<file path="config.mk">
export PLATFORM = ihp-sg13g2
export DESIGN_NAME = dac_frame_scheduler
export DESIGN_NICKNAME = d
export VERILOG_FILES = /design/src/rtl/dac_frame_scheduler.sv
export SDC_FILE = /design/constraint.sdc
export NUM_CORES = 1
export LEC_CHECK = 0
export CAP_MARGIN = 20
export CORE_ASPECT_RATIO = 1.25
export CORE_MARGIN = 20
export CORE_UTILIZATION = 40
export CTS_CLUSTER_DIAMETER = 200
export DETAILED_ROUTE_END_ITERATION = 7
export DONT_BUFFER_PORTS = 1
export PLACE_DENSITY_LB_ADDON = 0.1
export SLEW_MARGIN = 20
export SYNTH_ARGS = -nofsm -noshare
export SYNTH_HDL_FRONTEND = slang
export SYNTH_SLANG_ARGS = --single-unit
</file>
<file path="constraint.sdc">
create_clock -name clk -period 1.45 [get_ports clk]
set_clock_uncertainty 0.1 [all_clocks]
set_input_delay 0.145 -clock clk [delete_from_list [all_inputs] [get_ports clk]]
set_output_delay 0.145 -clock clk [all_outputs]
set_load 0.01 [all_outputs]
</file>
<file path="src/rtl/dac_frame_scheduler.sv">
`default_nettype none
// dac_frame_scheduler: buffers stereo frames in a small FIFO and feeds a 32-slot
// DAC serializer (left latched at slot 0, right at slot 16). Rev 1.0
module dac_frame_scheduler #(
    parameter int FIFO_DEPTH       = 4,
    parameter bit HOLD_ON_UNDERRUN = 1'b0
) (
    input  logic        clk,
    input  logic        rst_n,
    input  logic        en_i,
    input  logic        s_valid_i,
    input  logic [15:0] s_left_i,
    input  logic [15:0] s_right_i,
    output logic        s_ready_o,
    output logic [15:0] dac_data_o,
    output logic [4:0]  slot_o,
    output logic        underrun_o,
    output logic [2:0]  level_o,
    output logic [1:0]  state_o
);

    localparam int PTR_W = (FIFO_DEPTH > 1) ? $clog2(FIFO_DEPTH) : 1;

    localparam logic [1:0] ST_IDLE  = 2'd0;
    localparam logic [1:0] ST_PRIME = 2'd1;
    localparam logic [1:0] ST_RUN   = 2'd2;
    localparam logic [1:0] ST_STOP  = 2'd3;

    logic [4:0]       slot_q;
    logic [1:0]       state_q, state_d;
    logic [2:0]       count_q, count_d;
    logic [PTR_W-1:0] wr_ptr_q, wr_ptr_d, rd_ptr_q, rd_ptr_d, wr_addr;
    logic [15:0]      mem_l [FIFO_DEPTH];
    logic [15:0]      mem_r [FIFO_DEPTH];
    logic [15:0]      dac_q, left_q, right_q;
    logic             underrun_q;

    logic slot31, slot15, full, push, pop, under, flush;

    assign slot31 = (slot_q == 5'd31);
    assign slot15 = (slot_q == 5'd15);
    assign full   = (count_q == 3'(FIFO_DEPTH));
    assign push   = s_valid_i && !full;
    assign pop    = (state_q == ST_RUN) && slot31 && (count_q != 3'd0);
    assign under  = (state_q == ST_RUN) && slot31 && (count_q == 3'd0);
    assign flush  = (state_q == ST_STOP) && slot31;

    function automatic logic [PTR_W-1:0] ptr_inc(input logic [PTR_W-1:0] p);
        return (p == PTR_W'(FIFO_DEPTH - 1)) ? '0 : p + 1'b1;
    endfunction

    // A push coinciding with the flush lands in entry 0 of the emptied FIFO.
    always_comb begin
        rd_ptr_d = rd_ptr_q;
        wr_ptr_d = wr_ptr_q;
        count_d  = count_q;
        wr_addr  = wr_ptr_q;
        if (flush) begin
            rd_ptr_d = '0;
            wr_addr  = '0;
            wr_ptr_d = push ? PTR_W'(1) : '0;
            count_d  = push ? 3'd1 : 3'd0;
        end else begin
            if (push) wr_ptr_d = ptr_inc(wr_ptr_q);
            if (pop)  rd_ptr_d = ptr_inc(rd_ptr_q);
            count_d = count_q + 3'(push) - 3'(pop);
        end
    end

    always_comb begin
        state_d = state_q;
        case (state_q)
            ST_IDLE:  if (en_i) state_d = ST_PRIME;
            ST_PRIME: begin
                if (!en_i)                           state_d = ST_IDLE;
                else if (slot31 && count_q >= 3'd2)  state_d = ST_RUN;
            end
            ST_RUN:   if (!en_i) state_d = ST_STOP;
            ST_STOP:  if (slot31) state_d = ST_IDLE;
            default:  state_d = ST_IDLE;
        endcase
    end

    always_ff @(posedge clk) begin
        if (push) begin
            mem_l[wr_addr] <= s_left_i;
            mem_r[wr_addr] <= s_right_i;
        end
    end

    always_ff @(posedge clk or negedge rst_n) begin
        if (!rst_n) begin
            slot_q     <= 5'd0;
            state_q    <= ST_IDLE;
            count_q    <= 3'd0;
            wr_ptr_q   <= '0;
            rd_ptr_q   <= '0;
            underrun_q <= 1'b0;
        end else begin
            slot_q     <= slot_q + 5'd1;
            state_q    <= state_d;
            count_q    <= count_d;
            wr_ptr_q   <= wr_ptr_d;
            rd_ptr_q   <= rd_ptr_d;
            underrun_q <= under;
        end
    end

    // left_q remembers the last left sample so a held underrun can repeat it.
    always_ff @(posedge clk or negedge rst_n) begin
        if (!rst_n) begin
            dac_q   <= 16'd0;
            left_q  <= 16'd0;
            right_q <= 16'd0;
        end else if (state_q == ST_IDLE || state_q == ST_PRIME) begin
            dac_q <= 16'd0;
        end else if (pop) begin
            dac_q   <= mem_l[rd_ptr_q];
            left_q  <= mem_l[rd_ptr_q];
            right_q <= mem_r[rd_ptr_q];
        end else if (under) begin
            if (HOLD_ON_UNDERRUN) begin
                dac_q <= left_q;
            end else begin
                dac_q   <= 16'd0;
                left_q  <= 16'd0;
                right_q <= 16'd0;
            end
        end else if (slot15) begin
            dac_q <= right_q;
        end else if (flush) begin
            dac_q   <= 16'd0;
            left_q  <= 16'd0;
            right_q <= 16'd0;
        end
    end

    assign s_ready_o  = !full;
    assign dac_data_o = dac_q;
    assign slot_o     = slot_q;
    assign underrun_o = underrun_q;
    assign level_o    = count_q;
    assign state_o    = state_q;

endmodule
`default_nettype wire
</file>
Word level (Yosys, flattened, before mapping) --
Memories as Yosys holds them, arrays and structs flattened. Index checks and enable logic that the tools add are counted. Widths: inputs -> output; s select.
Word-level totals: register bits 47, bits in writable memories 128, bits of input ports 36, output and inout bits 28, logic and storage cells 73, memories 2
Cells by class: add/subtract/negate cells 5, order comparisons 1, equal/unequal tests 13, multiplexer cells 26, bitwise logic cells 1, reductions and logical operators 17
Memory list:
- mem_l | words 4, width 16, read ports 1, clocked after Yosys merged registers in 0, write ports 1, line 33 | logic [15:0] mem_l [FIFO_DEPTH];
- mem_r | words 4, width 16, read ports 1, clocked after Yosys merged registers in 0, write ports 1, line 34 | logic [15:0] mem_r [FIFO_DEPTH];
Operator list (number):
- $mux 16 | 8
- $mux 2 | 12
- $eq 2x2->1 const B | 4
- $pmux 2 s4 | 1
- $logic_and 1x1->1 | 6
- $ne 2x2->1 const B | 3
- $reduce_bool 3->1 | 2
- $add 5x1->5 const B | 1
- $eq 5x4->1 const B | 1
- $eq 5x5->1 const B | 1
- $reduce_bool 5->1 | 1
- $add 2x1->2 const B | 2
- $mux 1 | 4
- $reduce_and 4->1 | 1
- $reduce_bool 2->1 | 2
- $add 3x1->3 | 1
- $eq 3x3->1 const B | 1
- $ge 3x2->1 const B | 1
- $logic_not 3->1 | 1
- $mux 3 | 1
- $ne 3x1->1 const B | 1
- $ne 3x3->1 const B | 1
- $reduce_and 3->1 | 1
- $sub 3x1->3 | 1
- other kinds (5) | 5

Depth between registers and ports, before layout --
Gate-level depths: netlist of the first run.
depth in word-level cells 7, mapped depth 8, mapped depth without buffers 4

Least setup slack after synthesis of the first run --
No wires, ideal clock.
path kind reg2reg, start register count_q[0] (netlist: level_o[0]), end memory mem_l[2][0], library setup time 0.122 ns, arrival 1.151 ns, required time 1.228 ns, path slack 0.077 ns, stages on the path, launching flop included 8, buffers on the path 3, period minus slack after synthesis 1.373 ns, cells stage by stage dfrbpq_1 > buf_8 > nor2b_2 > a21o_1 > buf_4 > nor4_2 > buf_8 > mux2_1
Between the ends: word-level cells in the longest chain between the ends 5
Ends and longest elaborated chain:
- from (decl) | line 31 | logic [2:0] count_q, count_d;
- from (signal assigned) | line 102 | count_q <= count_d;
- $eq 3x3->1 | line 42 | assign full = (count_q == 3'(FIFO_DEPTH));
- $logic_not 1->1 | line 43 | assign push = s_valid_i && !full;
- $logic_and 1x1->1 | line 43
- $mux 1 | line 85 | if (push) begin
- $mux 1 (not written as such) | line 86 | mem_l[wr_addr] <= s_left_i;
- to (decl) | line 33
No other way between the ends.

Worst setup path in the final report of the first run --
start register slot_q[2] (netlist: slot_o[2]), end memory mem_r[1][12]
Between the ends: word-level cells in the longest chain between the ends 3
Ends and longest elaborated chain:
- from (decl) | line 29 | logic [4:0] slot_q;
- from (signal assigned) | line 100 | slot_q <= slot_q + 5'd1;
- $eq 5x5->1 | line 40 | assign slot31 = (slot_q == 5'd31);
- $logic_and 1x1->1 | line 46 | assign flush = (state_q == ST_STOP) && slot31;
- $mux 2 | line 58 | if (flush) begin
- to (decl) | line 34
No other way between the ends.

==> results by group, run 1 <==
Synth
  • Xor/xnor share of the synthesized area: 0.00617
  • Post-synthesis cell type count: 32
  • Mux share of post-synthesis cell area: 0.252
  • Syn_area_per_cell: 27.0 um^2
  • Compound-cell area share of the yosys netlist: 0.0462
  • Gate Count Post-Synth: between 500 and 600
  • Seq/Total Area, Yosys: 0.607
  • Main synth FF type: dfrbpq_1
  • Synthesized flop and latch total: roughly 180
  • Simple-gate share of the synthesized area: 0.0329
  • Main combinational cell family by area after synthesis: multiplexers
  • Post-Syn Area: about 0.014 mm^2
  • Yosys warns: 1

Timing
  • RSZ-0062 raised after global routing: true
  • FMAX: 0.728 GHz
  • Final Max Slew Viols: 0
  • Fin worst setup slack: 0.0761 ns
  • Slew HR: 0.904
  • Sum Neg Setup Slack: 0 ns
  • Minimum clock period: between 1 and 1.5 ns
  • Final-report hold violation count: 0
  • Slew @ Worst Pin: roughly 0.24 ns
  • Max-fanout violation count: 2
  • Final Setup Violations: 0
  • Tcrit/Tclk final: 0.947

Clock network
  • CTS root buffer: buf_8
  • Max H-tree Level: 5
  • Clock-pin slew on the worst setup and hold paths: 0.03 ns
  • CTS tree: built
  • Worst-Skew Late Latency: 0.37 ns
  • Longest Clk Path Bufs: 3
  • TritonCTS Sinks: 175
  • CTS buffer count: just under 50

Detailed routing
  • Post-DR wirelength/cell: 31.2 um
  • Metal3 wire length: 10.8 mm
  • Pre-antenna DRT Iters: 4
  • Routed Antenna Nets: 0
  • Final WL: 24.7 mm
  • Wire length on Metal2: 13.6 mm
  • Metal4 WL: ~240 um
  • Vias: 4,642
  • Routed vias/inst: 5.86
  • Post-route DRC: 0
  • DR iter-0 viols: 156

Outcome
  • Status: complete, but fails checks
  • Failing checks: fanout limit

Setup path
  • Startpoint Class: flip-flop
  • CP required: about 1.6 ns
  • Arr. time, crit path: between 1.5 and 2 ns
  • Worst Path Max Fanout: 7
  • Worst Setup End Kind: flip-flop
  • R2r setup slk: 0.08 ns
  • Crit Path Class: reg -> reg

Floorplanning
  • Die area: 0.0520 mm^2
  • # Taps: 0
  • Die boundary width: 208 um
  • Initial Util: 0.413
  • Chip Height: 250 um
  • Boundary pin count: 64
  • Row count: 54
  • Core outline area: 0.0342 mm^2

Placed design
  • Dpl ws: 0.0305 ns
  • Post-Place Cells: between 600 and 700
  • PortBufs: 0
  • Post-DP HPWL: 18.1 mm
  • Placed Area: about 0.015 mm^2
  • GP Congestion: 0.478

Cells and area
  • Finished Layout Cells: 792
  • Nets: between 800 and 900
  • P&R area growth vs syn: 24.5%
  • # diodes: 0
  • Layout cell share with drive strength beyond 1: 0.136
  • Final Cell Area: 0.0176 mm^2

Pwr
  • Pwr/cell area: ~1000 mW/mm^2
  • Leak: 1170 nW
  • Peak supply drop: 10,200 uV

Worst hold path
  • Min-delay worst type: in -> reg

Global routing
  • Initial antenna violation count: 0
  • GRT overflow: 0
  • Largest net degree at the start of global routing: between 40 and 50
  • First-pass GRT wire length: 37.7 mm
  • Number of global-route vias before repair: 5,268
  • Total GRT Usage: 0.0654

Run
  • Max_cap viols: 0
==> area by class of cell <==
type                       instances  area, um^2
tie                              128         929
fill                            1837       16600
sequential                       175        8570
timing repair buffer             112        1520
clock buffer                      49        1500
inverter                          39         214
clock inverter                    15        81.6
multi-input combinational        274        4770
==> cells in the mapped netlist, types with 4 or more instances <==
cell type / count / area share
nor2_1: 6 / 0.0031
buf_1: 6 / 0.0031
buf_2: 8 / 0.0051
inv_1: 39 / 0.015
buf_8: 16 / 0.027
nor3_2: 4 / 0.0046
nand2_1: 8 / 0.0041
a21oi_1: 5 / 0.0032
dfrbpq_1: 175 / 0.61
xnor2_1: 5 / 0.0051
mux4_1: 32 / 0.086
mux2_1: 129 / 0.17
nand3_1: 4 / 0.0026
a22oi_1: 36 / 0.028
o21ai_1: 18 / 0.012
buf_4: 5 / 0.0051
==> what timing repair did <==
action	in CTS	in global routing
endpoints found under the setup margin	0	76
hold buffers	34	2
resized for setup	0	14
setup buffers	0	9
endpoints found under the hold margin	181	47
==> critical path, stage by stage (launching register included) <==
cell and delay (ns):
dfrbpq_1 0.18, nand4_1 0.06, buf_4 0.12, nor3_2 0.07, nor4_2 0.21, buf_8 0.15, buf_2 0.16, mux2_1 0.19
==> layout by cell type, fill, tap and decap left out, types with 4 or more instances in the layout <==
cell and instances:
a21oi_1 5, xnor2_1 5, a22oi_1 36, tiehi 128, buf_4 17, buf_1 30
nand3_1 4, nand2_1 8, nor3_2 4, mux2_1 129, inv_1 53, mux4_1 32
buf_2 17, dlygate4sd3_1 35, nor2_1 6, dfrbpq_1 175, o21ai_1 18, buf_16 17
buf_8 45
==> flip-flops by register name (all words and copies together), names as in the netlist <==
signal,flops
dac_data_o,16
level_o,3
mem_l,64
mem_r,64
rd_ptr_q,2
right_q,16
slot_o,5
state_o,2
underrun_o,1
wr_ptr_q,2
==> routing by layer <==
metal | vias up | GRT usage | part of all wire
Metal5 | - | 0 | 0
Metal4 | 0 | 0 | 0.0098
Metal3 | 29 | 0.103 | 0.44
Metal2 | 2130 | 0.164 | 0.55
Metal1 | 2483 | - | -
==> stage by stage <==
| stage | power [mW] | hold WS, ns | util |
|---|---|---|---|
| after floorplan | 12.0 | 0.142 | - |
| after global placement | 12.5 | 0.167 | 0.446 |
| after detailed placement | 12.6 | 0.170 | 0.446 |
| after CTS | 17.6 | -0.219 | 0.508 |
| after global routing | 18.3 | 0.194 | 0.514 |
| final | 17.6 | 0.204 | 0.514 |
==> logic make-up (layout without fill, tap and decap cells) <==
| logic type | count (synthesis) | in the layout |
|---|---|---|
| AOI/OAI and AO/OA | 63 | 63 |
| xor gates and xnor gates | 6 | 6 |
| buffers and inverters | 74 | 215 |
| DFF | 175 | 175 |
| muxes | 161 | 161 |
| other | 1 | 128 |
| and+or+nand+nor | 44 | 44 |
==> path summary, 6_finish.rpt <==
check / from / cells after the start / endpoint
min in group asynchronous: rst_n / 2 / level_o[1]
hold / removal: en_i / 3 / state_o[0]
setup / recovery: slot_o[2] / 7 / mem_r[1][12]
setup reg to reg: slot_o[2] / 7 / mem_r[1][12]
hold reg to reg: mem_r[2][10] / 1 / mem_r[2][10]
max in group asynchronous: rst_n / 2 / right_q[5]
==> power breakdown <==
part / internal (mW) / total, mW / switching [mW]
Combinational: 1.94 / 2.97 / 1.03
Clock: 3.30 / 4.88 / 1.58
Sequential: 9.09 / 9.73 / 0.635
Total: 14.3 / 17.6 / 3.24
Note: power is estimated with default switching activity, not from simulation.
==> run 2: changes to the inputs <==
- CTS_BUF_LIST: not set -> sg13g2_buf_8
==> run 2 against run 1 <==
  * The flow still finishes with violations (fanout limit)
  * Sequential share of layout area up 0.82 points
  * Core utilization down 0.85 points
  * Via count up 0.26%
  * Critical endpoint unchanged
==> results by group, run 2 (synthesized netlist as in run 1, its figures left out) <==
Placed design
  • GP Congestion: 0.478
  • Post-DP HPWL: 18.1 mm
  • PortBufs: 0
  • Post-Place Cells: about 680

Pwr
  • Leak: around 1200 nW
  • Peak supply drop: 13,500 uV
  • Pwr/cell area: 965 mW/mm^2

Setup path
  • Slowest CP cell: nor4_2
  • Critical path startpoint: slot_o[2]
  • Cell Chain, Critical Path: nand4_1, buf_4, nor3_2, nor4_2, buf_8, buf_4, mux2_1
  • Buffers and inverters on the worst path: 3
  • Worst Path Max Fanout: 7
  • RR Startpoint: slot_o[2]
  • Critical Path Most Common Cell: buf_4
  • Worst Setup End Kind: flip-flop
  • R2R cell count: 7
  • Slowest stage delay, CP: 0.23 ns
  • Delay-heaviest family, CP: buffers and inverters
  • Startpoint Class: flip-flop
  • Crit Path Class: reg -> reg
  • CP required: 1.54 ns
  • R2r setup slk: about 0.095 ns
  • Arr. time, crit path: 1.44 ns
  • Worst R2R End: mem_r[1][12]

Timing
  • Tcrit/Tclk final: 0.935
  • Final-report hold violation count: 0
  • Slew @ Worst Pin: approximately 0.24 ns
  • Sum Neg Setup Slack: 0 ns
  • RSZ-0062 raised after global routing: false
  • Minimum clock period: 1.36 ns
  • FMAX: 0.738 GHz
  • Final Max Slew Viols: 0
  • Max-fanout violation count: 2
  • Final Setup Violations: 0
  • Slew HR: 0.903

Floorplanning
  • Chip Height: 250 um
  • Core outline area: 0.0342 mm^2
  • Die boundary width: 208 um
  • Die area: 0.0520 mm^2
  • Row count: 54
  • Initial Util: 0.413
  • Boundary pin count: 64
  • # Taps: 0

Cells and area
  • # diodes: 0
  • Finished Layout Cells: roughly 800
  • P&R area growth vs syn: 22.5%
  • Largest registers: mem_l: 64 flops, mem_r: 64 flops
  • Most frequent cells in the layout: dfrbpq_1 (175), mux2_1 (129), tiehi (128), buf_8 (63), inv_1 (53)
  • Layout cell share with drive strength beyond 1: 0.136
  • Nets: 819
  • Commonest non-fill, non-tap cell in the layout: dfrbpq_1

Detailed routing
  • Post-DR wirelength/cell: ~31 um
  • Pre-antenna DRT Iters: 4
  • Final WL: roughly 25 mm
  • Post-route DRC: 0
  • Routed Antenna Nets: 0
  • Routed vias/inst: 5.85
  • DR iter-0 viols: 140
  • Vias: between 4,000 and 5,000

Global routing
  • Total GRT Usage: 0.0651
  • First-pass GRT wire length: roughly 38 mm
  • Initial antenna violation count: 0
  • GRT overflow: 0
  • Number of global-route vias before repair: approximately 5,300
  • Largest net degree at the start of global routing: 48

Outcome
  • Status: complete, but fails checks
  • Failing checks: fanout limit

Clock network
  • CTS buffer count: roughly 50
  • CTS tree: built
  • TritonCTS Sinks: 175
  • Worst-Skew Late Latency: 0.31 ns
  • CTS root buffer: buf_8
  • Longest Clk Path Bufs: 3
  • Clock-pin slew on the worst setup and hold paths: 0.03 ns
  • Max H-tree Level: 5

Worst hold path
  • Hold Crit Depth: 1
  • Worst hold start: mem_r[2][10]
  • Hold endpoint: mem_r[2][10]
  • Min-delay worst type: reg -> reg

Run
  • Max_cap viols: 0
-- run 2: cell type report --
type                       count  area, um^2
clock inverter                15        81.6
clock buffer                  49        1160
inverter                      39         214
timing repair buffer         116        1580
fill                        1864       16900
multi-input combinational    274        4760
tie                          128         929
sequential                   175        8570
-- run 2: metal layers --
metal | wire, um | vias to the layer above | part of all wire | global-route usage
Metal5 | 0 | - | 0 | 0
Metal3 | 10900 | 27 | 0.44 | 0.105
Metal4 | 208 | 0 | 0.0084 | 0
Metal2 | 13600 | 2136 | 0.55 | 0.161
Metal1 | - | 2491 | - | -
-- run 2: repair_timing --
item,CTS,global route
hold buffers,34,2
setup buffers,0,13
setup endpoints to repair,0,79
gates resized for setup,0,17
endpoints found under the hold margin,178,47
-- run 2: report_power, final --
group	total [mW]	internal (mW)	switching (mW)
Clock	3.95	2.50	1.44
Sequential	9.72	9.09	0.633
Combinational	3.02	1.98	1.04
-- run 2: per-stage QoR --
step	setup WS [ns]	total power [mW]	utilization	hold slack [ns]	instance area (um^2)
floorplan	0.0772	12.0	-	0.142	15000
global placement	0.0407	12.5	0.446	0.167	15200
detailed placement	0.0305	12.6	0.446	0.170	15200
CTS	0.0106	16.7	0.498	-0.159	17000
global route	0.00377	17.4	0.506	0.223	17300
finish	0.0950	16.7	0.506	0.215	17300
-- run 2: worst max-delay path by stage --
stage                   end  cells past startpoint
4_1_cts         mem_l[3][8]                      7
3_3_place_gp    mem_r[0][7]                      7
6_report       mem_r[1][12]                      7
3_5_place_dp    mem_r[3][7]                      7
2_1_floorplan   mem_l[2][0]                      7
5_1_grt         mem_l[0][6]                      7
==> run 3: changes to the inputs <==
- ABC_AREA: not set -> 1
==> run 3 against run 2 <==
  * The flow finishes with violations (fanout limit, setup timing)
  * Sequential share of layout area is 4.9 points lower
  * Flip-flop and latch count stayed put
  * Count of clock-buffer cells in the layout stayed put
  * First-iteration DRC count is 87% higher
  * Synthesized cell count is 66% higher
  * Hold slack worse by 0.14 ns
  * Area after synthesis is 3.2% higher
  * Die area is 2.6% higher
  * Wire length is 15% higher
  * Combinational power is 39% higher
  * Power is 7.6% higher
  * Non-clock buffer count is 65 higher
  * Critical path type unchanged
  * Largest cell class unchanged
  * Highest routed layer unchanged
==> results by group, run 3 <==
Setup path
  • Worst Setup End Kind: flip-flop
  • Worst Path Max Fanout: 8
  • Arr. time, crit path: 1.55 ns
  • Critical Path Most Common Cell: nand2_2
  • Delay-heaviest family, CP: simple AND/OR/NAND/NOR gates
  • CP required: 1.53 ns
  • Crit Path Class: reg -> reg
  • Cell Chain, Critical Path: nand2_2, nor3_2, nand2_2, nor2_2, inv_2, nor2_2, inv_4, nand2_2, and3_2, buf_16, buf_8, nor2_1, a21oi_2
  • Slowest CP cell: and3_2
  • Startpoint Class: flip-flop
  • Slowest stage delay, CP: roughly 0.21 ns
  • Buffers and inverters on the worst path: 4

Synth
  • Main synth FF type: dfrbpq_1
  • Most numerous cell in the Yosys netlist: o21ai_1
  • Post-synth top area cell: dfrbpq_1
  • Synth area leaders: dfrbpq_1 (59%), o21ai_1 (11%), nand2_1 (8.5%), a21oi_1 (3.5%), inv_1 (2.9%)
  • Post-synthesis cell type count: 32
  • Seq/Total Area, Yosys: 0.588
  • Yosys warns: 1
  • Post-synth top cells: o21ai_1 (177), dfrbpq_1 (175), nand2_1 (171), inv_1 (78)
  • Gate Count Post-Synth: 871
  • Syn_area_per_cell: ~17 um^2
  • Post-Syn Area: 0.0146 mm^2
  • Top cell type's share of synthesized area: 0.588
  • Synthesized flop and latch total: 175

Cells and area
  • P&R area growth vs syn: 31.8%
  • Largest registers: mem_l: 64 flops, mem_r: 64 flops
  • Layout cell share with drive strength beyond 1: 0.197
  • Most frequent cells in the layout: o21ai_1 (177), dfrbpq_1 (173), tiehi (128), nand2_1 (118), inv_1 (91)
  • Multi-input logic area: 0.00520 mm^2
  • # diodes: 0
  • Nets: 1,208
  • Commonest non-fill, non-tap cell in the layout: o21ai_1
  • Fill cells: 1,984
  • Finished Layout Cells: 1,185
  • Seq. cell area: around 0.0086 mm^2

Global routing
  • Number of global-route vias before repair: 6,778
  • GRT overflow: 0
  • First-pass GRT wire length: between 40 and 50 mm
  • Total GRT Usage: 0.0707
  • Initial antenna violation count: 0
  • Largest net degree at the start of global routing: between 40 and 50

Timing
  • Max-fanout violation count: 2
  • Final Setup Violations: 20
  • RSZ-0062 raised after global routing: true
  • Final Max Slew Viols: 0
  • Minimum clock period: 1.47 ns
  • Fin worst setup slack: -0.0178 ns
  • Final-report hold violation count: 0
  • FMAX: 0.681 GHz
  • Tcrit/Tclk final: 1.01
  • Slew @ Worst Pin: 0.248 ns
  • Slew HR: 0.901

Run
  • Max_cap viols: 0

Floorplanning
  • Row count: 55
  • Die area: 0.0534 mm^2
  • Core outline area: 0.0354 mm^2
  • Boundary pin count: 64
  • Initial Util: 0.411
  • Die boundary width: 211 um
  • # Taps: 0
  • Chip Height: roughly 250 um

Placed design
  • Post-DP HPWL: 21.0 mm
  • PortBufs: 0
  • Post-Place Cells: 1,065
  • GP Congestion: 0.486
  • Dpl ws: -0.0552 ns

Detailed routing
  • Vias: 6,371
  • Routed vias/inst: 5.38
  • Post-DR wirelength/cell: 23.9 um
  • Final WL: 28.4 mm
  • Post-route DRC: 0
  • Pre-antenna DRT Iters: 4
  • DR iter-0 viols: 262
  • Routed Antenna Nets: 0

Pwr
  • Clk pwr share: 0.219
  • Net Sw Power: between 4 and 5 mW
  • Sw Ratio: 0.238
  • Leak: 1140 nW
  • Sequential power share: 0.547
  • Internal Dissipation: between 10 and 15 mW
  • Peak supply drop: 12,100 uV
  • Combinational share of power: 0.234
  • Pwr/cell area: 935 mW/mm^2

Outcome
  • Failing checks: fanout limit, setup timing
  • Status: complete, but fails checks

Clock network
  • Worst-Skew Late Latency: about 0.31 ns
  • CTS root buffer: buf_8
  • CTS buffer count: a little under 50
  • Clock-pin slew on the worst setup and hold paths: roughly 0.030 ns
  • CTS tree: built
  • Longest Clk Path Bufs: 3
  • TritonCTS Sinks: about 180
  • Max H-tree Level: 5

Worst hold path
  • Min-delay worst type: in -> reg
-- run 3: cell types whose count changed after synthesis, sizes merged, moves of 3 or more --
cell   before  now
nand2       8  174
o21ai      18  177
mux2      129    1
a21oi       6   83
nor2        7   58
inv        39   80
mux4       32    0
buf        35   58
nor4        5    0
a21o        3    0
a22oi      36   33
-- run 3: what timing repair did --
item | 4_1_cts | 5_1_grt
endpoints found under the setup margin | 97 | 153
resized for setup | 9 | 136
endpoints found under the hold margin | 177 | 47
setup buffers | 12 | 12
pin swaps | 3 | 8
hold buffers | 33 | 2
cloned | 0 | 0
-- run 3: cell type report --
type | count | area share
sequential | 175 | 0.446
multi-input combinational | 557 | 0.270
timing repair buffer | 181 | 0.147
clock buffer | 49 | 0.0602
tie | 128 | 0.0484
inverter | 80 | 0.0238
clock inverter | 15 | 0.00425
-- run 3: metrics by stage --
stage	util	instance area [um^2]	hold slack [ns]	setup TNS (ns)	power (mW)
global placement	0.459	16300	0.156	-0.0880	13.1
global route	0.542	19200	0.0623	-7.51	18.9
CTS	0.512	18100	-0.144	0	17.3
finish	0.542	19200	0.0720	-0.151	18.0
floorplan	-	15500	0.142	-0.710	11.9
detailed placement	0.459	16300	0.154	-1.33	13.2
-- run 3: worst register-to-register path, stage delays in order (launching register included) --
cell and delay [ns]:
dfrbpq_2 0.18, nand2_2 0.06, nor3_2 0.12, nand2_2 0.09, nor2_2 0.08, inv_2 0.04
nor2_2 0.08, inv_4 0.05, nand2_2 0.03, and3_2 0.21, buf_16 0.12, buf_8 0.09
nor2_1 0.04, a21oi_2 0.05
-- run 3: power by group through the flow --
stage	sequential (mW)	clock (mW)	combinational, mW
floorplan	9.60	0	2.35
global placement	9.77	0	3.36
detailed placement	9.80	0	3.43
CTS	9.75	4.00	3.54
global route	9.96	4.22	4.71
finish	9.82	3.94	4.20
-- run 3: worst paths after layout --
path / from / end / slack [ns] / depth (start not counted)
setup / recovery: slot_o[0] / mem_l[0][4] / -0.02 / 13
hold / removal: s_valid_i / wr_ptr_q[1] / 0.07 / 4
setup reg to reg: slot_o[0] / mem_l[0][4] / -0.02 / 13
hold reg to reg: mem_r[2][9] / mem_r[2][9] / 0.18 / 2
max in group asynchronous: rst_n / dac_data_o[7] / 0.80 / 2
min in group asynchronous: rst_n / level_o[0] / 0.42 / 2
-- run 3: metal layers --
layer / routed length, um / vias up / part of all wire / global-route usage
Metal1: - / 3521 / - / -
Metal4: 559 / 0 / 0.020 / 0.000904
Metal2: 15400 / 2767 / 0.54 / 0.172
Metal3: 12400 / 83 / 0.44 / 0.116
Metal5: 0 / - / 0 / 0
-- run 3: logic make-up (layout without fill, tap and decap cells) --
kind of cell | after synthesis | in the layout | synth area share
buf+inv | 138 | 325 | 0.0725
xor+xnor | 8 | 8 | 0.00797
mux | 1 | 1 | 0.00124
simple gates | 254 | 254 | 0.132
flops | 175 | 175 | 0.588
compound gates | 294 | 294 | 0.197
other cells | 1 | 128 | 0.000498
